[config.mk]
export PLATFORM = ihp-sg13g2
export DESIGN_NAME = mojo_top
export DESIGN_NICKNAME = d
export VERILOG_FILES = /design/src/rtl/mojo_cpu_pkg.sv /design/src/rtl/cpu_alu.sv /design/src/rtl/mojo_top.sv
export SDC_FILE = /design/constraint.sdc
export NUM_CORES = 1
export LEC_CHECK = 0
export ABC_AREA = 1
export BUFFER_PORTS_ARGS = -buffer_cell sg13g2_buf_2
export CORE_ASPECT_RATIO = 1.25
export CORE_MARGIN = 22
export CORE_UTILIZATION = 55
export DETAILED_ROUTE_END_ITERATION = 12
export HOLD_SLACK_MARGIN = 0.02
export PLACE_DENSITY = 0.82
export SLEW_MARGIN = 20
export SYNTH_ARGS = -nofsm -noshare
export SYNTH_HDL_FRONTEND = slang
export SYNTH_SLANG_ARGS = --single-unit
[constraint.sdc]
create_clock -name clk -period 1.5 [get_ports clk]
set_input_delay 0.15 -clock clk [delete_from_list [all_inputs] [get_ports clk]]
set_output_delay 0.15 -clock clk [all_outputs]
set_load 0.1 [all_outputs]
[src/rtl/mojo_cpu_pkg.sv]
// mojo_cpu_pkg
//   Shared definitions for the Mojo basic CPU demonstrator:
//   opcode encodings, FSM state encoding, register-file reset
//   values and the writes_rd() helper that tells whether an
//   opcode updates its destination register.
package mojo_cpu_pkg;

    localparam logic [3:0] OP_NOP = 4'h0;
    localparam logic [3:0] OP_ADD = 4'h1;
    localparam logic [3:0] OP_SUB = 4'h2;
    localparam logic [3:0] OP_AND = 4'h3;
    localparam logic [3:0] OP_OR  = 4'h4;
    localparam logic [3:0] OP_XOR = 4'h5;
    localparam logic [3:0] OP_MOV = 4'h6;
    localparam logic [3:0] OP_NOT = 4'h7;
    localparam logic [3:0] OP_SHL = 4'h8;
    localparam logic [3:0] OP_SHR = 4'h9;
    localparam logic [3:0] OP_INC = 4'hA;
    localparam logic [3:0] OP_DEC = 4'hB;
    localparam logic [3:0] OP_LDI = 4'hC;
    localparam logic [3:0] OP_CLR = 4'hD;

    typedef enum logic [1:0] {
        ST_FETCH     = 2'd0,
        ST_DECODE    = 2'd1,
        ST_EXECUTE   = 2'd2,
        ST_WRITEBACK = 2'd3
    } state_t;

    // Register Rn resets to the value n.
    function automatic logic [7:0] reg_rst_val(input int idx);
        return 8'(idx);
    endfunction

    // ADD..CLR write rd; NOP and the reserved 0xE/0xF do not.
    function automatic logic writes_rd(input logic [3:0] op);
        return (op >= OP_ADD) && (op <= OP_CLR);
    endfunction

endpackage

[src/rtl/cpu_alu.sv]
// cpu_alu
//   Purely combinational ALU for the Mojo CPU. All arithmetic
//   wraps modulo 2**DATA_W; no flags are produced.
// Ports:
//   opcode  in  4        operation select
//   a       in  DATA_W   operand from R[rd]
//   b       in  DATA_W   operand from R[rs]
//   imm2    in  2        immediate for LDI
//   result  out DATA_W   operation result
module cpu_alu
    import mojo_cpu_pkg::*;
#(
    parameter int DATA_W = 8
) (
    input  logic [3:0]        opcode,
    input  logic [DATA_W-1:0] a,
    input  logic [DATA_W-1:0] b,
    input  logic [1:0]        imm2,
    output logic [DATA_W-1:0] result
);

    always_comb begin
        result = a;
        case (opcode)
            OP_ADD:  result = a + b;
            OP_SUB:  result = a - b;
            OP_AND:  result = a & b;
            OP_OR:   result = a | b;
            OP_XOR:  result = a ^ b;
            OP_MOV:  result = b;
            OP_NOT:  result = ~b;
            OP_SHL:  result = {a[DATA_W-2:0], 1'b0};
            OP_SHR:  result = {1'b0, a[DATA_W-1:1]};
            OP_INC:  result = a + DATA_W'(1);
            OP_DEC:  result = a - DATA_W'(1);
            OP_LDI:  result = {{(DATA_W-2){1'b0}}, imm2};
            OP_CLR:  result = '0;
            // NOP and reserved opcodes never write, value is don't-care
            default: result = a;
        endcase
    end

endmodule

[src/rtl/mojo_top.sv]
// mojo_top
//   Mojo-board basic CPU demonstrator. Repeatedly executes the
//   instruction on the trainer DIP switches through a four-state
//   FETCH/DECODE/EXECUTE/WRITEBACK loop over a 4 x 8-bit register
//   file, showing the latest written result on the LEDs.
// Ports:
//   clk          in   1  system clock, rising-edge
//   rst          in   1  asynchronous active-high reset
//   trainer_dip  in   8  instruction: [7:4] opcode, [3:2] rd, [1:0] rs/imm2
//   led          out  8  last writeback result
module mojo_top
    import mojo_cpu_pkg::*;
#(
    parameter int DATA_W = 8,
    parameter int NREGS  = 4
) (
    input  logic              clk,
    input  logic              rst,
    input  logic [7:0]        trainer_dip,
    output logic [DATA_W-1:0] led
);

    state_t            state_q, state_d;
    logic [7:0]        ir_q, ir_d;
    logic [DATA_W-1:0] led_q, led_d;
    logic [DATA_W-1:0] rf_q [NREGS];
    logic [DATA_W-1:0] rf_d [NREGS];

    // Datapath latches: only consumed after being loaded in the
    // current instruction, so they carry no reset.
    logic [3:0]        op_q, op_d;
    logic [DATA_W-1:0] opa_q, opa_d;
    logic [DATA_W-1:0] opb_q, opb_d;
    logic [DATA_W-1:0] result_q, result_d;

    logic [DATA_W-1:0] alu_result;
    logic [1:0]        rd_idx;
    logic [1:0]        rs_idx;

    assign rd_idx = ir_q[3:2];
    assign rs_idx = ir_q[1:0];
    assign led    = led_q;

    // imm2 comes straight from ir, which is stable from FETCH onward.
    cpu_alu #(
        .DATA_W (DATA_W)
    ) u_alu (
        .opcode (op_q),
        .a      (opa_q),
        .b      (opb_q),
        .imm2   (ir_q[1:0]),
        .result (alu_result)
    );

    always_comb begin
        state_d  = state_q;
        ir_d     = ir_q;
        led_d    = led_q;
        rf_d     = rf_q;
        op_d     = op_q;
        opa_d    = opa_q;
        opb_d    = opb_q;
        result_d = result_q;

        case (state_q)
            ST_FETCH: begin
                ir_d    = trainer_dip;
                state_d = ST_DECODE;
            end
            ST_DECODE: begin
                // Both operands are read before any write, so rd==rs
                // sees the pre-instruction value.
                op_d    = ir_q[7:4];
                opa_d   = rf_q[rd_idx];
                opb_d   = rf_q[rs_idx];
                state_d = ST_EXECUTE;
            end
            ST_EXECUTE: begin
                result_d = alu_result;
                state_d  = ST_WRITEBACK;
            end
            ST_WRITEBACK: begin
                if (writes_rd(op_q)) begin
                    rf_d[rd_idx] = result_q;
                    led_d        = result_q;
                end
                state_d = ST_FETCH;
            end
            default: state_d = ST_FETCH;
        endcase
    end

    always_ff @(posedge clk or posedge rst) begin
        if (rst) begin
            state_q <= ST_FETCH;
            ir_q    <= 8'h00;
            led_q   <= '0;
            for (int i = 0; i < NREGS; i++) begin
                rf_q[i] <= DATA_W'(reg_rst_val(i));
            end
        end else begin
            state_q <= state_d;
            ir_q    <= ir_d;
            led_q   <= led_d;
            rf_q    <= rf_d;
        end
    end

    always_ff @(posedge clk) begin
        op_q     <= op_d;
        opa_q    <= opa_d;
        opb_q    <= opb_d;
        result_q <= result_d;
    end

endmodule

Word-level counts from Yosys, hierarchy flattened. Cells that the tools add are included.

Bitwise operators: 6. Add/subtract/negate cells: 4. Multiplexer cells: 11. Reduce and logical (&&, ||, !) cells: 4. Equality and inequality tests: 16. $lt $le $gt $ge: 5.

Operators with widths (count): $pmux W8 S13 (1); $mux W8 (5); $bmux W8 S2 (2); $bwmux W32 (1); $eq A4 B4 Y1 const B (6); $demux W8 S2 (1); $eq A4 B3 Y1 const B (4); $add A8 B1 Y8 const B (1); $add A8 B8 Y8 (1); $and A8 B8 Y8 (1); $eq A4 B2 Y1 const B (2); $not A8 Y8 (1); $or A8 B8 Y8 (1); $pmux W2 S4 (1); $sub A8 B1 Y8 const B (1); $sub A8 B8 Y8 (1); $xor A8 B8 Y8 (1); $ge A3 B3 Y1 const B (2); $not A2 Y3 (2); $eq A2 B2 Y1 const B (2); $eq A4 B1 Y1 const B (1); $ge A4 B1 Y1 const B (1); $le A4 B4 Y1 const B (1); $lt A3 B1 Y1 const B (1); 4 further kinds (5).

Register bits after elaboration: 78. Word-level logic and storage cells: 57.

Logic depth before layout (Yosys ltp). Gate-level depths: netlist of the first run.

Depth in word-level cells: 6. Mapped depth: 21. Gate-level depth less buffers: 21.

By module. From an unflattened synthesis of the first run, not the netlist that was laid out.

Cell total of the unflattened synthesis: 641. Area, all modules: 8473.1 µm².

Modules (own cells, without submodules): mojo_top (times used 1, cells an instance 432, area an instance 6664.3 µm²); cpu_alu (times used 1, cells an instance 209, area an instance 1808.8 µm²).

Worst setup path before layout of the first run. OpenSTA, ideal clock, no wires.

Kind: register to register. From: reg op_q[2]. To: reg result_q[7]. Path slack: -0.050 ns. Stages on the path, launching flop included: 21. Library setup time: 0.122 ns. Arrival: 1.429 ns. Path buffers: 1. Cells stage by stage: dfrbpq_1 -> buf_16 -> nor2_2 -> nand2_2 -> nand2_2 -> nor2b_2 -> nor2_2 -> nor2b_2 -> o21ai_1 -> nand2_2 -> nand2_2 -> nand2_2 -> nand2_2 -> nand2_2 -> nand2_2 -> nand2_2 -> nand2_2 -> nand2_2 -> nand3_1 -> nand3_1 -> a21oi_2.

RTL lines: start: declaration (RTL line mojo_top.sv:31) `logic [3:0] op_q, op_d;`; start signal: assignment (RTL line mojo_top.sv:110) `op_q <= op_d;`; end signal: assignment (RTL line mojo_top.sv:113) `result_q <= result_d;`; end: declaration (RTL line mojo_top.sv:34) `logic [DATA_W-1:0] result_q, result_d;`.

Final worst setup path of the first run.
From: reg opb_q[0]. To: reg result_q[7].

Cells in the longest elaborated chain, start to end: 2. Elaborated cells on any way between the ends: 3. Those cells by class: 2 x add/sub; 1 x mux.

RTL lines: start: declaration (RTL line mojo_top.sv:33) `logic [DATA_W-1:0] opb_q, opb_d;`; start signal: assignment (RTL line mojo_top.sv:112) `opb_q <= opb_d;`; $sub A8 B8 Y8 / $add A8 B8 Y8 (equally long branches) (RTL line cpu_alu.sv:26, cpu_alu.sv:25); $pmux W8 S13 * (RTL line cpu_alu.sv:24) `case (opcode)`.

Mark *: on every way between the ends. The rest lies on a longest branch, timed or not. A chain may end at the register's enable or synchronous reset.

==> insert_results.sql, run 1 <==
INSERT INTO impl_metrics (metric_group, metric, value, unit) VALUES
('outcome', 'status', 'finished, violations left', ''),
('outcome', 'failing_checks', 'max-fanout violations, negative setup slack', ''),
('drt', 'detail_route.wirelength', '16400', 'um'),
('cts', 'cts.sink_count', '78', ''),
('cts', 'clock_tree.htree_level_count', '4', ''),
('cts', 'clkSlewWorstSetupHoldPaths', '30', 'ps'),
('power_and_ir_drop', 'powerDensity', '735', 'nW/um2'),
('critical_path', 'critical_path_arrival', '1770', 'ps'),
('layout', 'area_delta_synth_final', '16.6', '%'),
('placed_design', 'place_congestion', '0.485', ''),
('min_path', 'min-delay-path-class', 'primary input to async pin', ''),
('layout', 'fillers', '719', ''),
('sta', 'setup_ws', '-58.4', 'ps'),
('grt', 'largest_net_degree_at_the_start_of_global_routing', '17', ''),
('synth', 'synth.avg_cell_area', '14.6', 'um2'),
('synth', 'netlist_area', '8040', 'um2'),
('synth', 'synth.top_cells.by_count', 'o21ai_1, dfrbpq_1, nand2_1', ''),
('placed_design', 'numPlacedInstances', '658', ''),
('grt', 'via_count_of_the_first_global_routing_pass', '4135', ''),
('die', 'design.die.area', '27300', 'um2'),
('drt', 'routed-via-count', '4497', ''),
('critical_path', 'cp-start-kind', 'flip-flop', ''),
('sta', 'setup_repair_after_global_routing_missed_its_margin', 'true', ''),
('synth', 'synthMostInstantiatedCell', 'o21ai_1', ''),
('grt', 'grt_antenna_before_repair', '0', ''),
('cts', 'clk_root_buffer_cell', 'buf_4', ''),
('drt', 'firstDrtPassIters', '4', ''),
('cts', 'cts_made_buffers', '17', ''),
('layout', 'finish.cell_count_without_fillers', '693', ''),
('power_and_ir_drop', 'ir_drop', '9.75', 'mV'),
('synth', 'synthTopCellsByArea', 'dfrbpq_1, o21ai_1, nand2_1', ''),
('cts', 'clkLatencyLatePin', '340', 'ps'),
('die', 'die-width', '152', 'um'),
('synth', 'ys_types', '29', ''),
('sta', 'max_slew_margin', '89.0', '%'),
('die', 'tap-cell-count', '0', ''),
('sta', 'clock_skew', '5.55', 'ps'),
('sta', 'worst_slew_pin_tran', '276', 'ps'),
('sta', 'final_hold_viol_count', '0', ''),
('sta', 'number_of_max_slew_violations_in_the_final_report', '0', ''),
('grt', 'globalRouteTotalUtil', '8.50', '%'),
('layout', 'fraction_of_final_layout_cells_with_drive_strength_greater_than_1', '12.8', '%'),
('power_and_ir_drop', 'report.power.total', '6890', 'uW'),
('synth', 'cell_type_contributing_the_most_total_cell_area_after_synthesis', 'dfrbpq_1', ''),
('placed_design', 'post-dp-hpwl', '12900', 'um'),
('die', 'die_height', '179', 'um'),
('placed_design', 'port_buffers', '17', ''),
('layout', 'core_occupancy_in_the_finished_layout', '65.6', '%'),
('sta', 'finalSetupTns', '-114', 'ps'),
('sta', 'final_min_period_over_clock_period', '104', '%'),
('layout', 'antenna-diode-count', '0', ''),
('placed_design', 'dp_worst_setup_slack', '-64.2', 'ps'),
('drt', 'route.detailed.wl_per_inst', '23.7', 'um'),
('drt', 'drc', '0', ''),
('critical_path', 'worst_setup_path_end_kind', 'flip-flop', ''),
('cts', 'cts_tree', 'done', ''),
('synth', 'ys_dominant_reg_cell', 'dfrbpq_1', ''),
('grt', 'grt_pass1_wl', '26300', 'um'),
('cts', 'cts.path.max_buffers', '2', ''),
('sta', 'max_clock_freq', '642', 'MHz'),
('layout', 'number_of_nets_in_the_layout', '703', ''),
('synth', 'synth.yosys.warnings', '1', ''),
('synth', 'post_synth_inst_count', '549', ''),
('sta', 'fanout_violations', '1', ''),
('critical_path', 'worstSetupPathType', 'flip-flop to flip-flop', ''),
('synth', 'synth_seq_area_share', '47.5', '%'),
('critical_path', 'cp.required', '1710', 'ps'),
('drt', 'detailedRoute.firstIterationViolations', '462', ''),
('power_and_ir_drop', 'static-leakage-power', '0.362', 'uW'),
('synth', 'synth_largest_type_area_fraction', '47.5', '%'),
('die', 'fp.coreArea', '14300', 'um2'),
('drt', 'route.detailed.vias_per_inst', '6.49', ''),
('die', 'placementRows', '35', ''),
('die', 'i_o_pins', '18', ''),
('critical_path', 'critPathMaxFanout', '3', ''),
('sta', 'finalCriticalPeriod', '1560', 'ps'),
('grt', 'global_route.overflow_total', '0', ''),
('sta', 'number_of_failing_setup_endpoints_in_the_final_timing_report', '3', ''),
('die', 'initial_core_util', '56.3', '%'),
('synth', 'synth.ff_latch_count', '78', ''),
('drt', 'drt.antenna.violating_nets', '0', ''),
('job', 'max_cap_violations', '0', '');
-- cells by family (layout without fill, tap and decap cells) --
kind of cell              count (synthesis)  count (layout)  synth area share [%]
muxes                                     5               5                  1.13
xor gates and xnor gates                  6               6                  1.08
other                                     1              28                0.0903
buffers and inverters                    92             209                  9.05
DFF                                      78              78                  47.5
AOI/OAI and AO/OA                       187             187                  22.7
and+or+nand+nor                         180             180                  18.4
-- path summary, 6_finish.rpt --
kind / slack, ps / cells past startpoint / from / to
worst max-delay path: -60 / 16 / opb_q[0] / result_q[7]
worst max register to register: -60 / 16 / opb_q[0] / result_q[7]
max in group asynchronous: 950 / 4 / rst / rf_q[29]
worst min register to register: 280 / 1 / result_q[1] / rf_q[9]
min in group clk: 280 / 1 / result_q[1] / rf_q[9]
worst min-delay path: 140 / 2 / rst / rf_q[8]
-- per-layer routing --
metal | routed length (um) | GRT usage, % | vias up | part of all wire, %
Metal3 | 6260 | 11.2 | 275 | 38
Metal2 | 8600 | 24.3 | 2028 | 52
Metal5 | 24 | 0 | - | 0.15
Metal1 | - | - | 2192 | -
Metal4 | 1550 | 0.399 | 2 | 9.4
-- cell usage in the layout, fill, tap and decap left out, types with 11 or more instances in the layout --
| cell type | instances |
|---|---|
| a21oi_1 | 53 |
| a221oi_1 | 11 |
| a22oi_1 | 20 |
| buf_1 | 84 |
| buf_2 | 28 |
| buf_8 | 17 |
| dfrbpq_1 | 75 |
| inv_1 | 65 |
| nand2_1 | 66 |
| nand2_2 | 14 |
| nand3_1 | 17 |
| nor2_1 | 43 |
| nor2_2 | 11 |
| o21ai_1 | 95 |
| tiehi | 28 |
-- sequential cells by signal, summed over array words and instances (netlist names) --
| signal | flops |
|---|---|
| op_q | 4 |
| opb_q | 8 |
| result_q | 8 |
| opa_q | 8 |
| rf_q | 32 |
| ir_q | 8 |
| state_q | 2 |
| led | 8 |
-- where the power goes --
part / internal, uW / switching [uW]
Sequential: 3560 / 282
Clock: 807 / 533
Combinational: 581 / 1130
Total: 4950 / 1940
-- worst max-delay path, cell delays in order, from the launching register on --
cell and delay, ps:
dfrbpq_1 200, nor2_2 80, nand2_2 70, nor2_2 70, inv_1 60, nor2_2 60
buf_1 90, o21ai_1 70, o21ai_1 180, xnor2_1 150, nand2_2 60, nand2_2 60
nand2_2 40, nand2_1 40, nand2_1 40, nand3_1 100, a21oi_2 70
-- what timing repair did --
action / 4_1_cts / 5_1_grt
setup buffers: 5 / 6
setup endpoints to repair: 6 / 21
hold buffers: 7 / 1
resized for setup: 1 / 11
pin swaps: 4 / 8
gates cloned: 0 / 0
hold endpoints to repair: 7 / 1
-- area by class of cell --
class,instances,area (um2),area share (%)
Inverter,67,379,4.05
Timing Repair Buffer,123,1050,11.2
Sequential cell,78,3830,40.8
Tie cell,28,203,2.17
Clock buffer,17,392,4.18
Clock inverter,2,10.9,0.116
Multi-Input combinational cell,378,3510,37.5
-- through the flow --
| step | hold slack [ps] | cell area (um2) |
|---|---|---|
| final | 137 | 9370 |
| after global routing | 123 | 9370 |
| after CTS | 21.8 | 9290 |
| after detailed placement | 274 | 8730 |
| after global placement | 264 | 8730 |
| after floorplan | 249 | 8240 |
Note: power is estimated with default switching activity, not from simulation.
==> run 2: changes to the inputs <==
--- a/config.mk
+++ b/config.mk
@@ -13,6 +13,7 @@
 export DETAILED_ROUTE_END_ITERATION = 12
 export HOLD_SLACK_MARGIN = 0.02
 export PLACE_DENSITY = 0.82
+export SKIP_CTS_REPAIR_TIMING = 1
 export SLEW_MARGIN = 20
 export SYNTH_ARGS = -nofsm -noshare
 export SYNTH_HDL_FRONTEND = slang
==> insert_results.sql, run 2 (same netlist as run 1, synthesis figures left out) <==
INSERT INTO impl_metrics (metric_group, metric, value, unit) VALUES
('layout', 'number_of_nets_in_the_layout', '703', ''),
('sta', 'final_min_period_over_clock_period', '105', '%'),
('die', 'die-width', '152', 'um'),
('sta', 'number_of_failing_setup_endpoints_in_the_final_timing_report', '3', ''),
('drt', 'routed-via-count', '4462', ''),
('sta', 'clock_skew', '6.12', 'ps'),
('critical_path', 'critical-path-slowest-cell', 'dfrbpq_2', ''),
('drt', 'detailedRoute.firstIterationViolations', '495', ''),
('job', 'max_cap_violations', '0', ''),
('drt', 'firstDrtPassIters', '5', ''),
('power_and_ir_drop', 'ir_drop', '9.95', 'mV'),
('sta', 'final_hold_viol_count', '0', ''),
('critical_path', 'crit_path_max_incr_delay', '210', 'ps'),
('layout', 'fraction_of_final_layout_cells_with_drive_strength_greater_than_1', '13.9', '%'),
('grt', 'global_route.overflow_total', '0', ''),
('layout', 'most-common-layout-cells', 'o21ai_1, buf_1, dfrbpq_1', ''),
('power_and_ir_drop', 'seqPwrFrac', '55.7', '%'),
('die', 'tap-cell-count', '0', ''),
('sta', 'max_slew_margin', '89.2', '%'),
('cts', 'clkLatencyLatePin', '340', 'ps'),
('critical_path', 'cpLargestDelayFamily', 'simple AND/OR/NAND/NOR gates', ''),
('power_and_ir_drop', 'comb_power_share', '24.9', '%'),
('layout', 'multi_input_gate_area', '3530', 'um2'),
('critical_path', 'crit_chain', 'inv_4 -> nand3_1 -> buf_2 -> nand2_2 -> nor2b_2 -> nor2_2 -> nor2b_2 -> o21ai_1 -> nand2_2 -> nand2_2 -> nand2_2 -> nand2_2 -> nand2_2 -> nand2_2 -> nand2_2 -> nand2_2 -> nand2_2 -> nand3_1 -> nand3_1 -> a21oi_2', ''),
('cts', 'cts.sink_count', '78', ''),
('critical_path', 'worstPathBufferInverterCount', '2', ''),
('min_path', 'min-delay-path-class', 'primary input to async pin', ''),
('power_and_ir_drop', 'power_report.internal_total', '4950', 'uW'),
('die', 'die_height', '179', 'um'),
('grt', 'largest_net_degree_at_the_start_of_global_routing', '17', ''),
('layout', 'top_register', 'rf_q', ''),
('drt', 'route.detailed.wl_per_inst', '24.0', 'um'),
('placed_design', 'port_buffers', '17', ''),
('sta', 'setup_ws', '-78.6', 'ps'),
('power_and_ir_drop', 'switching_share', '28.2', '%'),
('power_and_ir_drop', 'net-switching-power', '1950', 'uW'),
('die', 'placementRows', '35', ''),
('outcome', 'failing_checks', 'max-fanout violations, negative setup slack', ''),
('power_and_ir_drop', 'powerDensity', '734', 'nW/um2'),
('drt', 'metal2_length', '8420', 'um'),
('cts', 'cts.path.max_buffers', '2', ''),
('die', 'initial_core_util', '56.3', '%'),
('cts', 'clk_root_buffer_cell', 'buf_4', ''),
('power_and_ir_drop', 'power_frac_clock', '19.4', '%'),
('grt', 'grt_antenna_before_repair', '0', ''),
('layout', 'post_route_standard_cell_area_excluding_fillers', '9410', 'um2'),
('drt', 'route.detailed.vias_per_inst', '6.44', ''),
('layout', 'register_area', '3830', 'um2'),
('drt', 'route.metal3.wl', '6250', 'um'),
('drt', 'dr_wl_metal4', '1920', 'um'),
('sta', 'finalSetupTns', '-156', 'ps'),
('die', 'design.die.area', '27300', 'um2'),
('critical_path', 'worst_setup_path_end_kind', 'flip-flop', ''),
('sta', 'max_clock_freq', '633', 'MHz'),
('placed_design', 'post_dp_cell_area', '8730', 'um2'),
('sta', 'number_of_max_slew_violations_in_the_final_report', '0', ''),
('grt', 'grt_pass1_wl', '26000', 'um'),
('outcome', 'status', 'finished, violations left', ''),
('die', 'fp.coreArea', '14300', 'um2'),
('drt', 'drc', '0', ''),
('drt', 'detail_route.wirelength', '16600', 'um'),
('critical_path', 'critical_path_arrival', '1790', 'ps'),
('cts', 'cts_tree', 'done', ''),
('layout', 'final_common_cell', 'o21ai_1', ''),
('drt', 'top_layer', 'Metal5', ''),
('placed_design', 'post-dp-hpwl', '12900', 'um'),
('critical_path', 'cp.required', '1710', 'ps'),
('cts', 'cts_made_buffers', '17', ''),
('layout', 'antenna-diode-count', '0', ''),
('sta', 'setup_repair_after_global_routing_missed_its_margin', 'true', ''),
('layout', 'area_delta_synth_final', '17.0', '%'),
('grt', 'via_count_of_the_first_global_routing_pass', '4066', ''),
('layout', 'fillers', '715', ''),
('sta', 'finalCriticalPeriod', '1580', 'ps'),
('power_and_ir_drop', 'static-leakage-power', '0.361', 'uW'),
('critical_path', 'cp-start-kind', 'flip-flop', ''),
('cts', 'clock_tree.htree_level_count', '4', ''),
('sta', 'worst_slew_pin_tran', '272', 'ps'),
('critical_path', 'crit_path_frequent_cell', 'nand2_2', ''),
('cts', 'clkSlewWorstSetupHoldPaths', '30', 'ps'),
('sta', 'fanout_violations', '1', ''),
('layout', 'largest_register_ff_count', '32', ''),
('critical_path', 'critPathMaxFanout', '3', ''),
('grt', 'globalRouteTotalUtil', '8.41', '%'),
('critical_path', 'worstSetupPathType', 'flip-flop to flip-flop', ''),
('placed_design', 'place_congestion', '0.485', ''),
('placed_design', 'dp_worst_setup_slack', '-64.2', 'ps'),
('drt', 'drt.antenna.violating_nets', '0', ''),
('die', 'i_o_pins', '18', '');
==> run 2: final cells by class <==
type / instances / share of cell area, %
Tie cell: 28 / 2.16
Clock buffer: 17 / 4.17
Multi-Input combinational cell: 378 / 37.5
Inverter: 67 / 4.07
Clock inverter: 2 / 0.116
Timing Repair Buffer: 123 / 11.3
Sequential cell: 78 / 40.7
==> run 2: power by group through the flow <==
| stage | Sequential [uW] | Clock, uW | Combinational (uW) |
|---|---|---|---|
| global route | 3890 | 1440 | 1890 |
| global placement | 3830 | 0 | 1590 |
| detailed placement | 3860 | 0 | 1650 |
| finish | 3840 | 1340 | 1720 |
| floorplan | 4040 | 0 | 1010 |
| CTS | 3840 | 1360 | 1650 |
==> run 2: final timing paths <==
check,start,to,slack (ps),cells past startpoint
max,op_q[2],result_q[7],-80,20
min,rst,rf_q[8],140,2
max reg2reg,op_q[2],result_q[7],-80,20
min reg2reg,result_q[1],rf_q[9],280,1
max in group asynchronous,rst,rf_q[29],950,4
min in group clk,result_q[1],rf_q[9],280,1
==> run 2: metal layers <==
metal / up-vias / global-route usage (%)
Metal5: - / 0
Metal4: 5 / 0.399
Metal3: 320 / 11.1
Metal2: 1957 / 24.1
Metal1: 2180 / -
==> run 2: through the flow <==
step | total power [uW] | std cells | util [%] | hold WS, ps
2_1_floorplan | 5050 | 576 | - | 249
3_3_place_gp | 5420 | 658 | 61.1 | 264
3_5_place_dp | 5500 | 658 | 61.1 | 274
4_1_cts | 6860 | 677 | 63.9 | -31.6
5_1_grt | 7210 | 693 | 65.8 | 123
6_report | 6900 | 693 | 65.8 | 140
==> run 3: changes to the inputs <==
--- a/config.mk
+++ b/config.mk
@@ -5,14 +5,13 @@
 export SDC_FILE = /design/constraint.sdc
 export NUM_CORES = 1
 export LEC_CHECK = 0
-export ABC_AREA = 1
 export BUFFER_PORTS_ARGS = -buffer_cell sg13g2_buf_2
 export CORE_ASPECT_RATIO = 1.25
 export CORE_MARGIN = 22
-export CORE_UTILIZATION = 55
+export CORE_UTILIZATION = 56
 export DETAILED_ROUTE_END_ITERATION = 12
 export HOLD_SLACK_MARGIN = 0.02
-export PLACE_DENSITY = 0.82
+export PLACE_DENSITY = 0.78
 export SKIP_CTS_REPAIR_TIMING = 1
 export SLEW_MARGIN = 20
 export SYNTH_ARGS = -nofsm -noshare
==> insert_results.sql, run 3 <==
INSERT INTO impl_metrics (metric_group, metric, value, unit) VALUES
('outcome', 'status', 'finished, violations left', ''),
('outcome', 'failing_checks', 'max-fanout violations, negative setup slack', ''),
('critical_path', 'critical_path_arrival', '1940', 'ps'),
('layout', 'largest_register_ff_count', '32', ''),
('synth', 'synthMostInstantiatedCell', 'dfrbpq_1', ''),
('sta', 'finalCriticalPeriod', '1720', 'ps'),
('synth', 'ys_types', '33', ''),
('cts', 'clkLatencyLatePin', '340', 'ps'),
('grt', 'largest_net_degree_at_the_start_of_global_routing', '17', ''),
('layout', 'antenna-diode-count', '0', ''),
('power_and_ir_drop', 'ir_drop', '11.2', 'mV'),
('synth', 'post_synth_inst_count', '486', ''),
('sta', 'final_min_period_over_clock_period', '115', '%'),
('drt', 'routed-via-count', '4225', ''),
('layout', 'fraction_of_final_layout_cells_with_drive_strength_greater_than_1', '12.3', '%'),
('cts', 'clkSlewWorstSetupHoldPaths', '40', 'ps'),
('critical_path', 'cp-start-kind', 'flip-flop', ''),
('die', 'initial_core_util', '57.1', '%'),
('sta', 'setup_ws', '-225', 'ps'),
('job', 'max_cap_violations', '0', ''),
('cts', 'cts_tree', 'done', ''),
('critical_path', 'crit_path_frequent_cell', 'mux2_1', ''),
('die', 'placementRows', '36', ''),
('synth', 'synth.avg_cell_area', '17.7', 'um2'),
('die', 'tap-cell-count', '0', ''),
('power_and_ir_drop', 'powerDensity', '841', 'nW/um2'),
('placed_design', 'place_congestion', '0.515', ''),
('layout', 'final_common_cell', 'buf_1', ''),
('drt', 'route.detailed.wl_per_inst', '26.6', 'um'),
('sta', 'worst_slew_pin_tran', '258', 'ps'),
('synth', 'synth.ff_latch_count', '78', ''),
('synth', 'synth_seq_area_share', '44.5', '%'),
('synth', 'netlist_area', '8580', 'um2'),
('drt', 'route.metal3.wl', '6230', 'um'),
('die', 'design.die.area', '28200', 'um2'),
('cts', 'clock_tree.htree_level_count', '4', ''),
('placed_design', 'port_buffers', '17', ''),
('sta', 'holdWs', '168', 'ps'),
('synth', 'synth.top_cells.by_count', 'dfrbpq_1, mux2_1, o21ai_1', ''),
('grt', 'grt_antenna_before_repair', '0', ''),
('critical_path', 'worstSetupPathType', 'flip-flop to flip-flop', ''),
('drt', 'metal2_length', '9150', 'um'),
('critical_path', 'critPathMaxFanout', '3', ''),
('sta', 'setup_repair_after_global_routing_missed_its_margin', 'true', ''),
('critical_path', 'worstPathBufferInverterCount', '1', ''),
('sta', 'max_slew_margin', '89.7', '%'),
('grt', 'globalRouteTotalUtil', '8.25', '%'),
('drt', 'detailedRoute.firstIterationViolations', '410', ''),
('layout', 'multi_input_gate_area', '4270', 'um2'),
('sta', 'fanout_violations', '1', ''),
('sta', 'max_clock_freq', '580', 'MHz'),
('critical_path', 'cpLargestDelayFamily', 'simple AND/OR/NAND/NOR gates', ''),
('synth', 'synth.yosys.warnings', '1', ''),
('layout', 'most-common-layout-cells', 'buf_1, dfrbpq_1, mux2_1', ''),
('placed_design', 'post-dp-hpwl', '12900', 'um'),
('power_and_ir_drop', 'static-leakage-power', '0.368', 'uW'),
('drt', 'firstDrtPassIters', '4', ''),
('power_and_ir_drop', 'report.power.total', '8550', 'uW'),
('grt', 'via_count_of_the_first_global_routing_pass', '3974', ''),
('sta', 'clock_skew', '7.74', 'ps'),
('layout', 'register_area', '3830', 'um2'),
('critical_path', 'cp.required', '1720', 'ps'),
('die', 'die_height', '182', 'um'),
('min_path', 'min-delay-path-class', 'primary input to async pin', ''),
('sta', 'number_of_failing_setup_endpoints_in_the_final_timing_report', '6', ''),
('drt', 'drt.antenna.violating_nets', '0', ''),
('critical_path', 'crit_path_max_incr_delay', '200', 'ps'),
('cts', 'clk_root_buffer_cell', 'buf_4', ''),
('die', 'die-width', '155', 'um'),
('sta', 'final_hold_viol_count', '0', ''),
('sta', 'number_of_max_slew_violations_in_the_final_report', '0', ''),
('layout', 'top_register', 'rf_q', ''),
('layout', 'number_of_nets_in_the_layout', '639', ''),
('synth', 'synthTopCellsByArea', 'dfrbpq_1, mux2_1, mux4_1', ''),
('cts', 'cts.sink_count', '78', ''),
('layout', 'area_delta_synth_final', '18.4', '%'),
('grt', 'grt_pass1_wl', '26500', 'um'),
('cts', 'cts.path.max_buffers', '2', ''),
('drt', 'drc', '0', ''),
('drt', 'dr_wl_metal4', '1610', 'um'),
('synth', 'ys_dominant_reg_cell', 'dfrbpq_1', ''),
('layout', 'core_occupancy_in_the_finished_layout', '67.6', '%'),
('synth', 'synth_largest_type_area_fraction', '44.5', '%'),
('layout', 'fillers', '720', ''),
('synth', 'cell_type_contributing_the_most_total_cell_area_after_synthesis', 'dfrbpq_1', ''),
('critical_path', 'critical-path-slowest-cell', 'mux2_1', ''),
('die', 'i_o_pins', '18', ''),
('critical_path', 'worst_setup_path_end_kind', 'flip-flop', ''),
('grt', 'global_route.overflow_total', '0', ''),
('drt', 'detail_route.wirelength', '17100', 'um'),
('die', 'fp.coreArea', '15000', 'um2'),
('drt', 'route.detailed.vias_per_inst', '6.58', ''),
('critical_path', 'crit_chain', 'or3_1 -> nor4_2 -> nor2b_2 -> mux2_1 -> nor3_2 -> xor2_1 -> mux2_1 -> nor4_1 -> a221oi_1 -> inv_1', ''),
('cts', 'cts_made_buffers', '17', '');
[run 3: changes by cell type in the layout (fill, tap and decap cells not counted), moves of 14 or more]
cell	delta
a21oi_1	-34
buf_1	+27
inv_1	-37
mux2_1	+54
mux4_1	+16
nand2_1	-20
nand2_2	-14
nor2_1	-15
o21ai_1	-37
[run 3: logic make-up (layout without fill, tap and decap cells)]
group / count (synthesis) / in the layout / synth area share, %
compound gates: 111 / 111 / 13.0
xor+xnor: 23 / 23 / 3.89
buf+inv: 71 / 200 / 6.55
flops: 78 / 78 / 44.5
mux: 75 / 75 / 19.6
other cells: 1 / 28 / 0.0846
simple gates: 127 / 127 / 12.4
[run 3: worst paths after layout]
| check | startpoint | end | slack, ps | cells after the start |
|---|---|---|---|---|
| min in group clk | rf_q[9] | rf_q[9] | 300 | 2 |
| worst min-delay path | rst | rf_q[0] | 170 | 2 |
| max in group asynchronous | rst | rf_q[30] | 960 | 4 |
| worst min register to register | rf_q[9] | rf_q[9] | 300 | 2 |
| worst max register to register | opb_q[1] | result_q[7] | -220 | 10 |
| worst max-delay path | opb_q[1] | result_q[7] | -220 | 10 |
[run 3: report_power, final]
part | switching, uW | internal [uW]
Combinational | 1580 | 1320
Sequential | 414 | 3750
Clock | 573 | 905
Total | 2570 | 5980
[run 3: cell type report]
type	count	share of cell area [%]
clock inverters	2	0.107
multi-input cells	336	42.0
inverters	25	1.39
clock buffers	30	4.79
flip-flops and latches	78	37.7
tie cells	28	2.00
repair buffers	143	12.0
[run 3: metrics by stage]
stage | instance area, um2 | TNS [ps] | setup slack [ps] | instances
after CTS | 9860 | -1070 | -228 | 626
after global routing | 10200 | -1920 | -328 | 642
after detailed placement | 9370 | -926 | -216 | 594
after global placement | 9370 | -333 | -109 | 594
after floorplan | 8800 | -293 | -141 | 513
final | 10200 | -886 | -225 | 642
[run 3: worst reg2reg max path, stage delays in order (launching register included)]
cell and delay (ps):
dfrbpq_1 180, or3_1 180, nor4_2 160, nor2b_2 150
mux2_1 180, nor3_2 100, xor2_1 180, mux2_1 200
nor4_1 120, a221oi_1 100, inv_1 40
[run 3: layer usage]
metal	vias to the layer above	part of all wire (%)	track usage [%]
Metal2	1894	54	23.1
Metal4	8	9.4	0.823
Metal5	-	0.38	0
Metal1	2065	-	-
Metal3	258	37	10.7
